$ cat config.mk
export PLATFORM = asap7
export DESIGN_NAME = uart_matrix_txport
export DESIGN_NICKNAME = d
export VERILOG_FILES = /design/src/rtl/uart_matrix_txfifo.sv /design/src/rtl/uart_matrix_txport.sv
export SDC_FILE = /design/constraint.sdc
export NUM_CORES = 1
export LEC_CHECK = 0
export BUFFER_PORTS_ARGS = -buffer_cell BUFx2_ASAP7_75t_R
export CAP_MARGIN = 20
export CORE_MARGIN = 1
export CORE_UTILIZATION = 50
export CORNER = BC
export CTS_BUF_LIST = BUFx8_ASAP7_75t_R BUFx16f_ASAP7_75t_R
export CTS_CLUSTER_SIZE = 20
export DETAILED_ROUTE_END_ITERATION = 10
export GPL_TIMING_DRIVEN = 0
export PLACE_DENSITY = 0.65
export SLEW_MARGIN = 30
export SYNTH_ARGS = -nofsm -noshare
export SYNTH_HDL_FRONTEND = slang
export SYNTH_SLANG_ARGS = --single-unit
$ cat constraint.sdc
# times in ps, capacitances in fF
create_clock -name clk -period 370 [get_ports clk]
set_input_delay 74 -clock clk [delete_from_list [all_inputs] [get_ports clk]]
set_output_delay 74 -clock clk [all_outputs]
set_load 2 [all_outputs]
$ cat src/rtl/uart_matrix_txfifo.sv
// Synchronous byte FIFO for one matrix TX port.
// The head byte is visible on dout (first-word fall-through), so the
// serializer can load it in the same cycle it pops.
// full/empty are registered flags derived from the registered level.
`ifndef UART_MATRIX_TXFIFO_SV
`define UART_MATRIX_TXFIFO_SV

module uart_matrix_txfifo #(
  parameter int depth = 16
) (
  input  logic                     clk,
  input  logic                     reset,
  input  logic [7:0]               in,
  input  logic                     cke,
  input  logic                     pop,
  output logic [7:0]               dout,
  output logic                     full,
  output logic                     empty,
  output logic [$clog2(depth):0]   level
);
  localparam int aw = $clog2(depth);
  localparam logic [aw:0] full_lvl = depth[aw:0];
  localparam logic [aw:0] one_lvl  = {{aw{1'b0}}, 1'b1};
  localparam logic [aw-1:0] one_ptr = {{(aw-1){1'b0}}, 1'b1};

  logic [7:0]    mem [depth];
  logic [aw-1:0] wr_ptr_reg, rd_ptr_reg;
  logic [aw:0]   level_reg, level_next;
  logic          full_reg, empty_reg;
  logic          push, pop_ok;

  // A write is admitted only against the registered full flag, so a pop in
  // the same cycle never makes room for it.
  assign push   = cke & ~full_reg;
  assign pop_ok = pop & ~empty_reg;

  // Occupancy update; simultaneous push and pop leave it unchanged.
  always_comb begin
    level_next = level_reg;
    case ({push, pop_ok})
      2'b10:   level_next = level_reg + one_lvl;
      2'b01:   level_next = level_reg - one_lvl;
      default: level_next = level_reg;
    endcase
  end

  // Storage array; contents need no reset because the pointers define validity.
  always_ff @(posedge clk) begin
    if (push) mem[wr_ptr_reg] <= in;
  end

  // Pointers, level and flags.
  always_ff @(posedge clk) begin
    if (reset) begin
      wr_ptr_reg <= '0;
      rd_ptr_reg <= '0;
      level_reg  <= '0;
      full_reg   <= 1'b0;
      empty_reg  <= 1'b1;
    end else begin
      if (push)   wr_ptr_reg <= wr_ptr_reg + one_ptr;
      if (pop_ok) rd_ptr_reg <= rd_ptr_reg + one_ptr;
      level_reg <= level_next;
      full_reg  <= (level_next == full_lvl);
      empty_reg <= (level_next == '0);
    end
  end

  assign dout  = mem[rd_ptr_reg];
  assign full  = full_reg;
  assign empty = empty_reg;
  assign level = level_reg;
endmodule

`endif

$ cat src/rtl/uart_matrix_txport.sv
// Downstream TX port of the UART matrix: byte FIFO plus 8N1 serializer.
// The line output is registered from the current FSM state, so it trails the
// state by one cycle; back-to-back frames are chained straight from STOP.
`ifndef UART_MATRIX_TXPORT_SV
`define UART_MATRIX_TXPORT_SV

module uart_matrix_txport #(
  parameter int depth = 16,
  parameter int div   = 1
) (
  input  logic                    clk,
  input  logic                    reset,
  input  logic [7:0]              in,
  input  logic                    cke,
  output logic                    out,
  output logic                    full,
  output logic                    empty,
  output logic [$clog2(depth):0]  level,
  output logic                    overflow
);
  localparam int frame_bits = 10;
  localparam int data_last  = frame_bits - 3;
  localparam logic [2:0] bit_last = data_last[2:0];
  localparam int cw = $clog2(div) + 1;
  localparam int div_m1 = div - 1;
  localparam logic [cw-1:0] cnt_last = div_m1[cw-1:0];
  localparam logic [cw-1:0] cnt_one  = {{(cw-1){1'b0}}, 1'b1};

  localparam logic [1:0] st_idle  = 2'd0;
  localparam logic [1:0] st_start = 2'd1;
  localparam logic [1:0] st_data  = 2'd2;
  localparam logic [1:0] st_stop  = 2'd3;

  typedef enum logic [1:0] {
    IDLE  = st_idle,
    START = st_start,
    DATA  = st_data,
    STOP  = st_stop
  } state_t;

  state_t        state_reg, state_next;
  logic [cw-1:0] cnt_reg, cnt_next;
  logic [2:0]    bit_reg, bit_next;
  logic [7:0]    shift_reg, shift_next;
  logic          out_reg, out_next;
  logic          overflow_reg;
  logic          pop;
  logic [7:0]    head;
  logic          bit_end;

  uart_matrix_txfifo #(.depth(depth)) u_fifo (
    .clk   (clk),
    .reset (reset),
    .in    (in),
    .cke   (cke),
    .pop   (pop),
    .dout  (head),
    .full  (full),
    .empty (empty),
    .level (level)
  );

  assign bit_end = (cnt_reg == cnt_last);

  // Serializer next-state, counters, FIFO pop and the line level for this state.
  always_comb begin
    state_next = state_reg;
    cnt_next   = cnt_reg;
    bit_next   = bit_reg;
    shift_next = shift_reg;
    pop        = 1'b0;
    out_next   = 1'b1;
    case (state_reg)
      IDLE: begin
        out_next = 1'b1;
        if (!empty) begin
          pop        = 1'b1;
          shift_next = head;
          cnt_next   = '0;
          state_next = START;
        end
      end
      START: begin
        out_next = 1'b0;
        if (bit_end) begin
          cnt_next   = '0;
          bit_next   = '0;
          state_next = DATA;
        end else begin
          cnt_next = cnt_reg + cnt_one;
        end
      end
      DATA: begin
        out_next = shift_reg[0];
        if (bit_end) begin
          cnt_next   = '0;
          shift_next = {1'b0, shift_reg[7:1]};
          if (bit_reg == bit_last) state_next = STOP;
          else                     bit_next   = bit_reg + 3'd1;
        end else begin
          cnt_next = cnt_reg + cnt_one;
        end
      end
      STOP: begin
        out_next = 1'b1;
        if (bit_end) begin
          cnt_next = '0;
          if (!empty) begin
            pop        = 1'b1;
            shift_next = head;
            state_next = START;
          end else begin
            state_next = IDLE;
          end
        end else begin
          cnt_next = cnt_reg + cnt_one;
        end
      end
      default: state_next = IDLE;
    endcase
  end

  // Serializer registers; reset aborts any frame and drives the line idle.
  always_ff @(posedge clk) begin
    if (reset) begin
      state_reg <= IDLE;
      cnt_reg   <= '0;
      bit_reg   <= '0;
      shift_reg <= '0;
      out_reg   <= 1'b1;
    end else begin
      state_reg <= state_next;
      cnt_reg   <= cnt_next;
      bit_reg   <= bit_next;
      shift_reg <= shift_next;
      out_reg   <= out_next;
    end
  end

  // Sticky flag for a write that arrived while the FIFO was full.
  always_ff @(posedge clk) begin
    if (reset)            overflow_reg <= 1'b0;
    else if (cke && full) overflow_reg <= 1'b1;
  end

  assign out      = out_reg;
  assign overflow = overflow_reg;
endmodule

`endif

==> results.md <==
- Post-synthesis instance total: 868
- Post-place setup slack: 69.19 ps
- R2R Setup Slk: 93 ps
- Critical path fanouts, max: 6
- # resized after CTS: 0
- Antenna Diode Count: 0
- Tcrit/Tclk final: 74.87%
- Wire length per cell: 2.409 um
- Critical path endpoint: u_fifo.full
- H-tree Lvls: 4
- CP endpoint kind: flip-flop
- R2R depth: 10
- TritonRoute pass-1 iters: 4
- YS warnings: 1
- Postcts setup bufs: 0
- Yosys cell types: 34
- CP bufs+invs: 1
- Clock-pin slew on the worst setup and hold paths: 13 ps
- Startpoint Class: flip-flop
- CTS hold repair buffers: 0
- DPL Wire Length: 1768 um
- Clock Skews: 15.46 ps
- CTS max path bufs: 2
- FMAX: 3.610 GHz
- Critical Path Source: state_reg[1]
- # rows: 54
- Final std cells w/o fill: 1026
- Total Routed Length: 2472 um
- Slowest library cell on the worst path: DFFHQNx1
- DRT M2 WL: 1001 um
- Placed cell count: 994
- Final Critical Period: 277.0 ps
- Detail Route Antenna Nets: 0
- Slew Viols, Final: 0
- Die Wd: 16.84 um
- Slew @ Worst Pin: 77.55 ps
- Initial Utilization: 51.05%
- Setup TNS: 0 ps
- Worst hold margin: 27.56 ps
- Nets: 917
- Vias in the first global route: 6935
- Area Growth Syn to Fin: 12.60%
- Die ar.: 283.6 um2
- Sequential share of the synthesized area: 42.90%
- Largest net degree at the start of global routing: 18
- Worst Path Arrival: 328 ps
- Final Hold Vio Count: 0
- CP Depth: 10
- DRC: 0
- Share of layout cells above drive strength 1: 32.24%
- Via count: 7681
- M3 wire length: 1192 um
- RR Endpoint: u_fifo.full
- Max VDD drop: 0.006875 V
- Core footprint: 215.7 um2
- Leakage power: 85.19 nW
- Post-synthesis instance area: 110.1 um2
- Die Y: 16.84 um
- CTS tree: done
- R2r startpoint: state_reg[1]
- Root Driver: BUFx8
- Max transition margin: 75.77%
- Maximum Capacitance Violations: 0
- HP Class: in2reg
- First-pass GRT wire length: 3770 um
- Req. time, crit path: 421 ps
- Crit path max-delay family: XOR/XNOR gates
- Avg Cell Area, Syn: 0.1269 um2
- Grt ovf: 0
- CTS sink count: 162
- Pwr/cell area: 23530 mW/mm2
- Initial DRC count: 207
- Routability cong.: 0.5858
- WS Path Type: reg2reg
- Largest register FFs: 128
- Port Buf Inserts: 18
- Clock latency on the worst-skew pair: 69 ps
- Final worst setup slack: 92.99 ps
- CP cell instances: XNOR2x1 > AND3x1 > BUFx6f > FAx1 > XOR2x2 > AOI211x1 > AO21x1 > AO32x1 > AND2x2 > AND2x4
- End-of-flow core utilization: 57.48%
- Final setup fails: 0
- Slowest stage delay, CP: 55 ps
- Syn nets: 880
- Total GRT Usage: 10.78%
- Outcome: finished, final reports clean
- Routed wl M4: 240 um
- Setup repair after global routing missed its margin: no
- Register bit total from synthesis: 162
- Vias per cell: 7.486
- IO Count: 20
- Num CTS Buffers: 17
where the power goes:
part	switching (mW)	internal, mW
combinational	0.485	0.507
clock	0.345	0.566
sequential	0.109	0.904
total	0.940	1.98
stage by stage:
stage	power (mW)	instance area (um2)
after floorplan	1.876	110.1
after global placement	2.010	114.6
after detailed placement	2.018	114.6
after CTS	2.914	124.0
after global routing	2.987	124.0
final	2.918	124.0
cells in the mapped netlist (all sizes together):
library cell  number  area share [%]
INV               91             3.7
NOR2              53             4.3
MAJ                1            0.12
BUF               68             5.0
OR5                2            0.21
AO22               1            0.12
OAI21              3            0.32
OA211             68             7.2
AND4               4            0.37
DFFHQN           162              43
OR4                6            0.56
AO32               2            0.21
AOI22              1            0.13
NAND2            132              10
OR3               33             2.6
OAI22              7            0.93
XOR2               3            0.44
AOI211             3            0.48
AO21              86             6.8
XNOR2              8             1.2
OR2                2            0.16
AND3              34             2.7
AND5               1            0.11
OA21              80             7.4
FA                 1            0.19
AND2              14             1.2
AOI21              2            0.21
kinds of logic after synthesis:
kind of cell | share of synthesized area (%)
AND/OR/NAND/NOR | 22.69
AO/OA/AOI/OAI | 23.84
flip-flops | 42.90
buffers and inverters | 8.632
XOR/XNOR | 1.628
adder cells (fa/ha/maj) | 0.3045
how the worst min path moves through the flow:
stage / startpoint / end / slack [ps] / cells past startpoint
after floorplan: shift_reg[0] / out / 37 / 1
after global placement: shift_reg[0] / out / 38 / 1
after detailed placement: shift_reg[0] / out / 39 / 1
after CTS: reset / bit_reg[2] / 24 / 2
after global routing: reset / bit_reg[2] / 24 / 2
final: reset / bit_reg[2] / 28 / 2
routing by layer:
| metal | GRT usage [%] | share of wire (%) | up-vias |
|---|---|---|---|
| M7 | 0 | 0 | - |
| M6 | 0 | 0 | 0 |
| M5 | 2.195 | 1.5 | 0 |
| M4 | 2.895 | 9.7 | 48 |
| M3 | 21.41 | 48 | 451 |
| M2 | 25.95 | 40 | 4224 |
| M1 | - | - | 2958 |
layout by cell type, fill, tap and decap left out, drive strengths merged:
master / count
AND2: 14
AND3: 34
AND4: 4
AND5: 1
AO21: 86
AO22: 1
AO32: 2
AOI21: 2
AOI211: 3
AOI22: 1
BUF: 108
CKINVDC: 6
DFFHQN: 162
FA: 1
INV: 95
MAJ: 1
NAND2: 132
NOR2: 53
OA21: 80
OA211: 68
OAI21: 3
OAI22: 7
OR2: 2
OR3: 33
OR4: 6
OR5: 2
XNOR2: 8
XOR2: 3
layout make-up:
| cell class | instances | area [um2] |
|---|---|---|
| plain buffers | 68 | 5.482 |
| clock buffers | 22 | 6.911 |
| clock inverters | 10 | 2.508 |
| fillers | 1148 | 91.72 |
| inverters | 91 | 4.024 |
| multi-input cells | 547 | 53.38 |
| flip-flops and latches | 162 | 47.24 |
| well taps | 108 | 3.149 |
| repair buffers | 18 | 1.312 |
worst reg2reg max path, stage delays in order, from the launching register on:
cell and delay, ps:
DFFHQNx1 55, XNOR2x1 34, AND3x1 22, BUFx6f 14, FAx1 28, XOR2x2 36
AOI211x1 9, AO21x1 19, AO32x1 23, AND2x2 16, AND2x4 13
No activity file was read; power rests on OpenSTA's default activity.
